File: src/rtl/seg_decimal_scroller.sv
// seg_decimal_scroller: converts a 6-bit ALU result (natural or two's complement)
// to decimal by repeated subtraction, then cycles its digits on one 7-segment
// display with a blank gap between loops. dp marks a negative value; an error
// result shows the "E" glyph instead.
//
// state   | meaning
// --------+------------------------------------------------------------
// IDLE    | nothing accepted since reset, display blank
// CONVERT | subtracting 10 per cycle from mag into tens, input stalled
// TENS    | showing the tens digit (only entered when tens != 0)
// UNITS   | showing the units digit
// ERR     | showing the error glyph
// GAP     | blank display between loops
module seg_decimal_scroller #(
  parameter int NBITS_IN     = 6,
  parameter int NBITS_SEG    = 8,
  parameter int DWELL_CYCLES = 2,
  parameter int BLANK_CYCLES = 1
) (
  input  logic                 clk_2,
  input  logic                 reset_n,
  input  logic                 in_valid,
  output logic                 in_ready,
  input  logic [NBITS_IN-1:0]  in_value,
  input  logic                 in_signed,
  input  logic                 in_error,
  output logic [NBITS_SEG-1:0] seg,
  output logic                 busy,
  output logic                 done
);

  localparam int TENS_W  = $clog2((2 ** NBITS_IN) / 10 + 1);
  localparam int CNT_MAX = (DWELL_CYCLES > BLANK_CYCLES) ? DWELL_CYCLES : BLANK_CYCLES;
  localparam int CNT_W   = $clog2(CNT_MAX + 1);

  typedef enum logic [2:0] {
    IDLE    = 3'd0,
    CONVERT = 3'd1,
    TENS    = 3'd2,
    UNITS   = 3'd3,
    ERR     = 3'd4,
    GAP     = 3'd5
  } state_t;

  state_t               state, state_nxt;
  logic [NBITS_IN-1:0]  mag;
  logic [TENS_W-1:0]    tens;
  logic                 neg;
  logic                 err;
  logic [CNT_W-1:0]     dwell_cnt;
  logic [NBITS_SEG-1:0] seg_nxt;
  logic                 accept;
  logic                 dwell_tc;
  logic                 blank_tc;
  logic                 in_neg;

  function automatic logic [6:0] glyph(input logic [3:0] d);
    case (d)
      4'd0:    glyph = 7'h3F;
      4'd1:    glyph = 7'h06;
      4'd2:    glyph = 7'h5B;
      4'd3:    glyph = 7'h4F;
      4'd4:    glyph = 7'h66;
      4'd5:    glyph = 7'h6D;
      4'd6:    glyph = 7'h7D;
      4'd7:    glyph = 7'h07;
      4'd8:    glyph = 7'h7F;
      4'd9:    glyph = 7'h6F;
      default: glyph = 7'h00;
    endcase
  endfunction

  assign accept   = in_valid && in_ready;
  assign in_neg   = in_signed & in_value[NBITS_IN-1];
  assign dwell_tc = (dwell_cnt == CNT_W'(DWELL_CYCLES - 1));
  assign blank_tc = (dwell_cnt == CNT_W'(BLANK_CYCLES - 1));

  // State register
  always_ff @(posedge clk_2 or negedge reset_n) begin
    if (!reset_n) state <= IDLE;
    else          state <= state_nxt;
  end

  // Next-state logic; an accept in any ready state overrides the dwell timer
  always_comb begin
    state_nxt = state;
    case (state)
      IDLE: begin
        if (accept) state_nxt = in_error ? ERR : CONVERT;
      end
      CONVERT: begin
        if (mag < NBITS_IN'(10)) state_nxt = (tens != '0) ? TENS : UNITS;
      end
      TENS: begin
        if (accept)        state_nxt = in_error ? ERR : CONVERT;
        else if (dwell_tc) state_nxt = UNITS;
      end
      UNITS: begin
        if (accept)        state_nxt = in_error ? ERR : CONVERT;
        else if (dwell_tc) state_nxt = GAP;
      end
      ERR: begin
        if (accept)        state_nxt = in_error ? ERR : CONVERT;
        else if (dwell_tc) state_nxt = GAP;
      end
      GAP: begin
        if (accept)        state_nxt = in_error ? ERR : CONVERT;
        else if (blank_tc) state_nxt = err ? ERR : ((tens != '0) ? TENS : UNITS);
      end
      default: state_nxt = IDLE;
    endcase
  end

  // Outputs decoded from the current state; seg_nxt is what the display shows one cycle later
  always_comb begin
    in_ready = (state != CONVERT);
    busy     = (state != IDLE);
    done     = (state == CONVERT) && (mag < NBITS_IN'(10));
    seg_nxt  = '0;
    case (state)
      TENS: begin
        seg_nxt[6:0]           = glyph(4'(tens));
        seg_nxt[NBITS_SEG-1]   = neg;
      end
      UNITS: begin
        seg_nxt[6:0]           = glyph(4'(mag));
        seg_nxt[NBITS_SEG-1]   = neg;
      end
      ERR:     seg_nxt[6:0]    = 7'h79;
      default: seg_nxt         = '0;
    endcase
  end

  // Display register; blanks immediately on a new accept
  always_ff @(posedge clk_2 or negedge reset_n) begin
    if (!reset_n)    seg <= '0;
    else if (accept) seg <= '0;
    else             seg <= seg_nxt;
  end

  // Operand capture and the subtract-by-ten conversion
  always_ff @(posedge clk_2 or negedge reset_n) begin
    if (!reset_n) begin
      mag  <= '0;
      tens <= '0;
      neg  <= 1'b0;
      err  <= 1'b0;
    end else if (accept) begin
      neg  <= in_neg;
      mag  <= in_neg ? (NBITS_IN'(0) - in_value) : in_value;
      tens <= '0;
      err  <= in_error;
    end else if (state == CONVERT && mag >= NBITS_IN'(10)) begin
      mag  <= mag - NBITS_IN'(10);
      tens <= tens + 1'b1;
    end
  end

  // Dwell timer: restarts on every state change or accept, saturates otherwise
  always_ff @(posedge clk_2 or negedge reset_n) begin
    if (!reset_n)                           dwell_cnt <= '0;
    else if (accept || state_nxt != state)  dwell_cnt <= '0;
    else if (dwell_cnt != CNT_W'(CNT_MAX))  dwell_cnt <= dwell_cnt + 1'b1;
  end

endmodule
File: config.mk
export PLATFORM = ihp-sg13g2
export DESIGN_NAME = seg_decimal_scroller
export DESIGN_NICKNAME = d
export VERILOG_FILES = /design/src/rtl/seg_decimal_scroller.sv
export SDC_FILE = /design/constraint.sdc
export NUM_CORES = 1
export LEC_CHECK = 0
export BUFFER_PORTS_ARGS = -buffer_cell sg13g2_buf_4
export CORE_MARGIN = 24
export CORE_UTILIZATION = 50
export DETAILED_ROUTE_END_ITERATION = 7
export MAX_ROUTING_LAYER = Metal4
export PLACE_DENSITY = 0.83
export SLEW_MARGIN = 30
export SYNTH_ARGS = -nofsm -noshare
export SYNTH_HDL_FRONTEND = slang
export SYNTH_SLANG_ARGS = --single-unit
File: constraint.sdc
create_clock -name clk_2 -period 1.02 [get_ports clk_2]
set_input_delay 0.204 -clock clk_2 [delete_from_list [all_inputs] [get_ports clk_2]]
set_output_delay 0.204 -clock clk_2 [all_outputs]
set_load 0.01 [all_outputs]
==> results of run 1 <==
layer usage:
metal | GRT usage, % | vias up
Metal3 | 9.41 | 79
Metal5 | - | -
Metal1 | - | 901
Metal4 | 0 | 0
Metal2 | 14.6 | 798
cells in the mapped netlist, types with 6 or more instances:
cell type | n | area, sq um
a221oi_1 | 6 | 87.1
nor3_1 | 12 | 109
nand3_1 | 7 | 63.5
nor2_1 | 13 | 94.3
o21ai_1 | 22 | 200
and2_1 | 9 | 81.6
nor4_1 | 7 | 76.2
nand2_1 | 12 | 87.1
nand4_1 | 6 | 65.3
inv_1 | 12 | 65.3
a21oi_1 | 16 | 145
nor2b_1 | 7 | 63.5
dfrbpq_1 | 24 | 1180
buf_1 | 10 | 72.6
critical path, stage by stage, from the launching register on:
cell      delay (ns)
dfrbpq_1        0.19
o21ai_1         0.11
buf_4           0.13
buf_1           0.09
buf_8           0.08
buf_8           0.08
nand3_1         0.11
a221oi_1        0.19
nor4_1          0.07
registers in the layout (all words and copies together) (netlist names):
register,cells
dwell_cnt,2
err,1
mag,6
neg,1
seg,8
state,3
tens,3
path summary, 6_finish.rpt:
| check | start | to | slack, ns | cells after the start |
|---|---|---|---|---|
| setup / recovery | mag[2]$_DFFE_PN0P_ | dwell_cnt[0]$_DFFE_PN0P_ | -0.14 | 8 |
| hold / removal | in_error | err$_DFFE_PN0P_ | 0.18 | 3 |
| hold reg to reg | neg$_DFFE_PN0P_ | seg[7]$_DFF_PN0_ | 0.28 | 1 |
| setup reg to reg | mag[2]$_DFFE_PN0P_ | dwell_cnt[0]$_DFFE_PN0P_ | -0.14 | 8 |
| min in group asynchronous | reset_n | err$_DFFE_PN0P_ | 0.22 | 1 |
| max in group asynchronous | reset_n | mag[0]$_DFFE_PN0P_ | 0.60 | 2 |
cell type report:
class	count	area share, %
clock buffers	5	1.89
inverters	13	2.03
multi-input cells	155	41.9
flip-flops and latches	24	30.8
repair buffers	81	23.4
through the flow:
stage / power [mW] / util, % / TNS (ns)
floorplan: 3.22 / - / -0.00466
global placement: 3.95 / 63.6 / -0.0195
detailed placement: 4.01 / 63.6 / -0.0485
CTS: 4.59 / 67.3 / -0.325
global route: 5.19 / 70.2 / -1.46
finish: 4.90 / 70.2 / -0.862
what timing repair did:
item / in CTS / in global routing
pin swaps: 7 / 15
endpoints found under the setup margin: 5 / 17
gates resized for setup: 14 / 25
setup buffers: 9 / 9
report_power, final:
part	internal [mW]	switching, mW	total [mW]
Clock	0.181	0.195	0.375
Sequential	1.76	0.178	1.94
Combinational	1.24	1.35	2.59
Total	3.18	1.72	4.90
cell families (layout without fill, tap and decap cells):
family                 Yosys count  in the layout
AO/OA/AOI/OAI                   52             52
AND/OR/NAND/NOR                 93             93
flip-flops                      24             24
XOR/XNOR                         7              7
buffers and inverters           28             99
multiplexers                     3              3
==> summary.txt, run 1 <==
STA
  – RSZ-0062 raised after global routing: yes
  – Max-Slew Margin vs Limit: around 91%
  – Max-fanout violation count: 0
  – Max-slew violations: 0
  – Worst clock skew: between 0.004 and 0.005 ns
  – Final Cycle Share: 114%
  – Hold Slack: ~0.18 ns
  – Final worst slack: -0.138 ns
  – Measured slew at the worst slew-check pin: around 0.24 ns
  – Post-layout min period: between 1 and 1.5 ns
  – Final hold violations: 0
  – Setup violators final: 13
  – FMAX: ~860 MHz

Detailed routing
  – Metal3 WL: about 3000 microns
  – Top Layer Used: Metal4
  – Wl on Metal2: between 3000 and 4000 microns
  – Routed WL: 6840 microns
  – Vias per Instance: between 6 and 7
  – 1st-iter DRT viols: 153
  – DRT antenna net count: 0
  – 1st-pass router iterations: 4
  – Metal4 Wirelength: 366 microns
  – Drt wl/cell: roughly 25 microns
  – DRC viols: 0
  – Vias: approximately 1800

Cells and area
  – Post-route cell area: 0.00385 sq mm
  – Area Overhead vs Synth: 30.5%
  – Fillers: approximately 270
  – Final instance count without filler cells: between 200 and 300
  – Share of cells above drive strength 1: between 20 and 30%
  – # nets final: roughly 290
  – Register area: 0.00118 sq mm
  – Number of diodes: 0
  – Most common cell after layout, fill and taps aside: buf_1
  – Multi-input logic area: ~0.0016 sq mm
  – Commonest non-fill, non-tap cells in the layout: buf_1, buf_4, o21ai_1, dfrbpq_1, buf_2

Place
  – Post-DP HPWL: just over 5000 microns
  – Placement Setup Slack: -0.0258 ns
  – Port Buf Inserts: 21
  – Placed cell count: approximately 260
  – Placed cell area: around 0.0035 sq mm
  – GPL Wtd Cong: 0.607

Outcome
  – Violated checks: setup timing
  – Status: complete, but fails checks

Floorplanning
  – Tapcells: 0
  – Initial Utilization: 53.8%
  – I/O pin cnt: 22
  – Die Ht: 125 microns
  – Row count: 19
  – Chip width: approximately 120 microns
  – Die area: between 0.015 and 0.02 sq mm
  – Core box area: approximately 0.0055 sq mm

Clocking
  – CTS Buf Count: 5
  – Clk buf depth: 2
  – Clock slew seen by the registers of the worst setup and hold paths: roughly 0.05 ns
  – Sink Count: 24
  – Worst skew pair latency: about 0.19 ns
  – H-tree levels: 2
  – Root buffer cell: buf_4
  – Cts hold-fix bufs: 0
  – CTS tree: built

Setup path
  – Crit start category: flop
  – CP Capture Type: flop
  – Max FO, Critical Path: 7
  – Setup CP Type: reg2reg
  – CP Data Arrival Time: about 1.2 ns
  – Worst Path Required: approximately 1.1 ns

Global route
  – First-pass GRT wire length: 10600 microns
  – Vias in the first global route: about 1800
  – Initial antenna violation count: 0
  – Pin count of the biggest net entering global routing: 9
  – Grt ovf: 0
  – Global Route Usage Sum: between 8 and 9%

Logic synthesis
  – Avg Synthesized Cell Area: 14.2 sq um
  – Top FF cell, synth: dfrbpq_1
  – Count of different cell masters after synthesis: 32
  – Simple-Gate Fraction of Synth Area: 29.7%
  – Largest family of logic cells by synthesized area: simple AND/OR/NAND/NOR gates
  – Post-synthesis compound-gate area fraction: 18.0%
  – Yosys reg bits: 24
  – Yosys Warn Count: 1
  – Synth Net Count: 218
  – Mux contribution to synthesized area: under 10%
  – Post-Syn Instances: roughly 210
  – Sequential element share of the synthesized area: roughly 40%
  – Post-Syn Area: about 0.0029 sq mm
  – Post-synthesis xor/xnor area fraction: 3.45%

Job
  – Maxcap violations: 0

Power
  – PD cells: 1280 mW/mm^2
  – VDD IR max: roughly 0.012 V
  – LEAKAGE: approximately 130 nW

Hold path
  – Min-delay worst type: in2reg
Power figures use the tool's default switching activity.
==> run 2: changes to the inputs <==
--- a/config.mk
+++ b/config.mk
@@ -10,7 +10,7 @@
 export CORE_UTILIZATION = 50
 export DETAILED_ROUTE_END_ITERATION = 7
 export MAX_ROUTING_LAYER = Metal4
-export PLACE_DENSITY = 0.83
+export PLACE_DENSITY = 0.8
 export SLEW_MARGIN = 30
 export SYNTH_ARGS = -nofsm -noshare
 export SYNTH_HDL_FRONTEND = slang
==> constraint.sdc (replaced) <==
create_clock -name clk_2 -period 1.2 [get_ports clk_2]
set_input_delay 0.06 -clock clk_2 [delete_from_list [all_inputs] [get_ports clk_2]]
set_output_delay 0.06 -clock clk_2 [all_outputs]
set_load 0.01 [all_outputs]
==> run 2 against run 1 <==
The run now ends clean. Critical path depth decreased by 3. Via count shrank 7.9%. Register-to-register slack improved by 0.25 ns. Sequential share of layout area is 3.7 points higher. First-iteration DRC count shrank 27%. Sequential cell count stayed put. Critical endpoint is now done. Largest power group is now registers.
==> summary.txt, run 2 (synthesis gave the netlist of run 1 again) <==
Power
  – Sw frac: 35.0% (was 35.1%)
  – Pint: 2.33 mW (was 3.18 mW)
  – LEAKAGE: 145 nW (was 129 nW)
  – VDD IR max: 0.00943 V (was 0.0119 V)
  – Clk network pwr share: 8.8% (was 7.7%)
  – Comb pwr share: 45.4% (was 52.9%)
  – PD cells: 1050 mW/mm^2 (was 1280 mW/mm^2)
  – Sw Pwr: 1.26 mW (was 1.72 mW)
  – Seq pwr share: 45.9% (was 39.5%)

Cells and area
  – Area Overhead vs Synth: 15.8% (was 30.5%)
  – Fillers: 305 (was 269)
  – Multi-input logic area: 0.00156 sq mm (was 0.00161 sq mm)
  – Register area: 0.00118 sq mm (about the same)
  – Share of cells above drive strength 1: 12.0% (was 25.5%)
  – Number of diodes: 0 (unchanged)
  – Most common cell after layout, fill and taps aside: buf_1 (unchanged)
  – Largest regs: seg (8), mag (6) (unchanged)
  – Biggest register: seg (unchanged)
  – # nets final: 262 (was 291)
  – Max reg flops: 8 (unchanged)
  – Commonest non-fill, non-tap cells in the layout: buf_1, buf_4, dfrbpq_1, o21ai_1, a21oi_1 (was buf_1, buf_4, o21ai_1, dfrbpq_1, buf_2)

Detailed routing
  – Vias per Instance: 6.57 (was 6.40)
  – 1st-pass router iterations: 4 (unchanged)
  – Vias: 1637 (was 1778)
  – DRC viols: 0 (unchanged)
  – Drt wl/cell: 24.0 microns (was 24.6 microns)
  – Metal4 Wirelength: 301 microns (was 366 microns)
  – Routed WL: 5970 microns (was 6840 microns)
  – Wl on Metal2: 2950 microns (was 3470 microns)
  – 1st-iter DRT viols: 111 (was 153)
  – Metal3 WL: 2710 microns (was 3000 microns)
  – DRT antenna net count: 0 (unchanged)

Hold path
  – Min-delay src: in_valid (was in_error)
  – Hold path depth: 2 (was 3)
  – Min-delay worst type: in2reg (unchanged)
  – Hold EP: seg[0]$_DFF_PN0_ (was err$_DFFE_PN0P_)

Floorplanning
  – Tapcells: 0 (unchanged)
  – I/O pin cnt: 22 (unchanged)
  – Chip width: 125 microns (unchanged)
  – Core box area: 0.00548 sq mm (unchanged)
  – Die Ht: 125 microns (unchanged)
  – Initial Utilization: 53.8% (unchanged)
  – Die area: 0.0156 sq mm (unchanged)
  – Row count: 19 (unchanged)

Setup path
  – CP Capture Type: output port (was flop)
  – CP max stage delay: 0.22 ns (was 0.19 ns)
  – Crit path buf inv count: 3 (was 4)
  – FF-to-FF End: mag[2]$_DFFE_PN0P_ (was dwell_cnt[0]$_DFFE_PN0P_)
  – Delay-heaviest family, CP: buffers and inverters (unchanged)
  – Worst Path Required: 1.14 ns (was 1.10 ns)
  – Reg-to-Reg Start: state[1]$_DFF_PN0_ (was mag[2]$_DFFE_PN0P_)
  – Reg2Reg Setup Slack: 0.11 ns (was -0.14 ns)
  – Crit start category: flop (unchanged)
  – Max FO, Critical Path: 8 (was 7)
  – CP Data Arrival Time: 1.05 ns (was 1.24 ns)
  – Slowest CP cell: dfrbpq_1 (unchanged)
  – Setup CP Type: reg2out (was reg2reg)
  – Cells on worst reg2reg path: 6 (was 8)
  – Worst-path cell chain: o21ai_1 -> buf_1 -> nand4_1 -> inv_1 -> buf_4 (was o21ai_1 -> buf_4 -> buf_1 -> buf_8 -> buf_8 -> nand3_1 -> a221oi_1 -> nor4_1)

Global route
  – Grt ovf: 0 (unchanged)
  – Metal3 Track Usage GR: 8.52% (was 9.41%)
  – Global Route Usage Sum: 7.40% (was 8.14%)
  – Pin count of the biggest net entering global routing: 9 (unchanged)
  – Metal2 Resource Use GR: 13.3% (was 14.6%)
  – Gr busiest metal: Metal2 (unchanged)
  – Initial antenna violation count: 0 (unchanged)
  – Vias in the first global route: 1609 (was 1772)
  – Metal4 Use GR: 0% (unchanged)
  – First-pass GRT wire length: 9690 microns (was 10600 microns)

STA
  – Final Cycle Share: 92.4%
  – Measured slew at the worst slew-check pin: 0.283 ns (was 0.238 ns)
  – FMAX: ~900 MHz
  – Post-layout min period: approximately 1.1 ns
  – Worst clock skew: 0.00372 ns (was 0.00422 ns)
  – Final hold violations: 0 (unchanged)
  – Final worst slack: 0.0906 ns (was -0.138 ns)
  – Max-slew violations: 0 (unchanged)
  – RSZ-0062 raised after global routing: no (was yes)
  – Setup TNS: 0 ns (was -0.862 ns)
  – Max-fanout violation count: 0 (unchanged)
  – Max-Slew Margin vs Limit: 88.7% (was 90.5%)
  – Setup violators final: 0 (was 13)

Job
  – Maxcap violations: 0 (unchanged)

Outcome
  – Status: finished, final reports clean (was complete, but fails checks)

Clocking
  – Clock slew seen by the registers of the worst setup and hold paths: 0.05 ns (about the same)
  – Root buffer cell: buf_4 (unchanged)
  – Worst skew pair latency: 0.19 ns (about the same)
  – Cts hold-fix bufs: 0 (unchanged)
  – Sink Count: 24 (unchanged)
  – Clk buf depth: 2 (unchanged)
  – CTS tree: built (unchanged)
  – CTS Buf Count: 5 (unchanged)
  – H-tree levels: 2 (unchanged)

Place
  – GPL Wtd Cong: 0.609 (was 0.607)
  – Port Buf Inserts: 21 (unchanged)
  – Placement Setup Slack: 0.123 ns (was -0.0258 ns)
  – Post-DP HPWL: 4910 microns (was 5170 microns)
## run 2: per-layer routing
| metal | part of all wire (%) | vias up |
|---|---|---|
| Metal2 | 49 | 741 |
| Metal4 | 5.0 | 0 |
| Metal3 | 45 | 55 |
| Metal1 | - | 841 |
| Metal5 | 0 | - |
## run 2: how the worst max path moves through the flow
| stage | cells past startpoint | startpoint | slack (ns) | end |
|---|---|---|---|---|
| 2_1_floorplan | 6 | state[1]$_DFF_PN0_ | 0.18 | mag[4]$_DFFE_PN0P_ |
| 3_3_place_gp | 4 | state[1]$_DFF_PN0_ | 0.13 | mag[4]$_DFFE_PN0P_ |
| 3_5_place_dp | 6 | state[1]$_DFF_PN0_ | 0.12 | mag[2]$_DFFE_PN0P_ |
| 4_1_cts | 5 | state[1]$_DFF_PN0_ | 0.01 | done |
| 5_1_grt | 5 | mag[2]$_DFFE_PN0P_ | 0.002 | done |
| 6_report | 5 | mag[1]$_DFFE_PN0P_ | 0.09 | done |
## run 2: final cells by class
cell class | count | area share (%)
timing repair buffer | 52 | 15.6
inverter | 13 | 2.13
clock buffer | 5 | 2.13
sequential | 24 | 34.4
multi-input combinational | 155 | 45.7
## run 2: power by group through the flow
stage	Combinational, mW	Sequential (mW)	Clock [mW]
final	1.63	1.65	0.315
after floorplan	1.15	1.59	0
after CTS	1.62	1.65	0.327
after global routing	1.81	1.67	0.358
after detailed placement	1.61	1.66	0
after global placement	1.59	1.65	0
## run 2: what timing repair did
action                                  in CTS  in global routing
setup buffers                                0                  1
endpoints found under the setup margin       0                  1
gates resized for setup                      0                  0
## run 2: through the flow
stage | std cells | utilization (%) | hold slack [ns] | total power [mW] | cell area (sq um)
after floorplan | 207 | - | 0.156 | 2.74 | 2950
after global placement | 243 | 60.8 | 0.226 | 3.24 | 3330
after detailed placement | 243 | 60.8 | 0.229 | 3.28 | 3330
after CTS | 248 | 62.2 | 0.0227 | 3.60 | 3410
after global routing | 249 | 62.3 | 0.0214 | 3.84 | 3410
final | 249 | 62.3 | 0.0295 | 3.59 | 3410
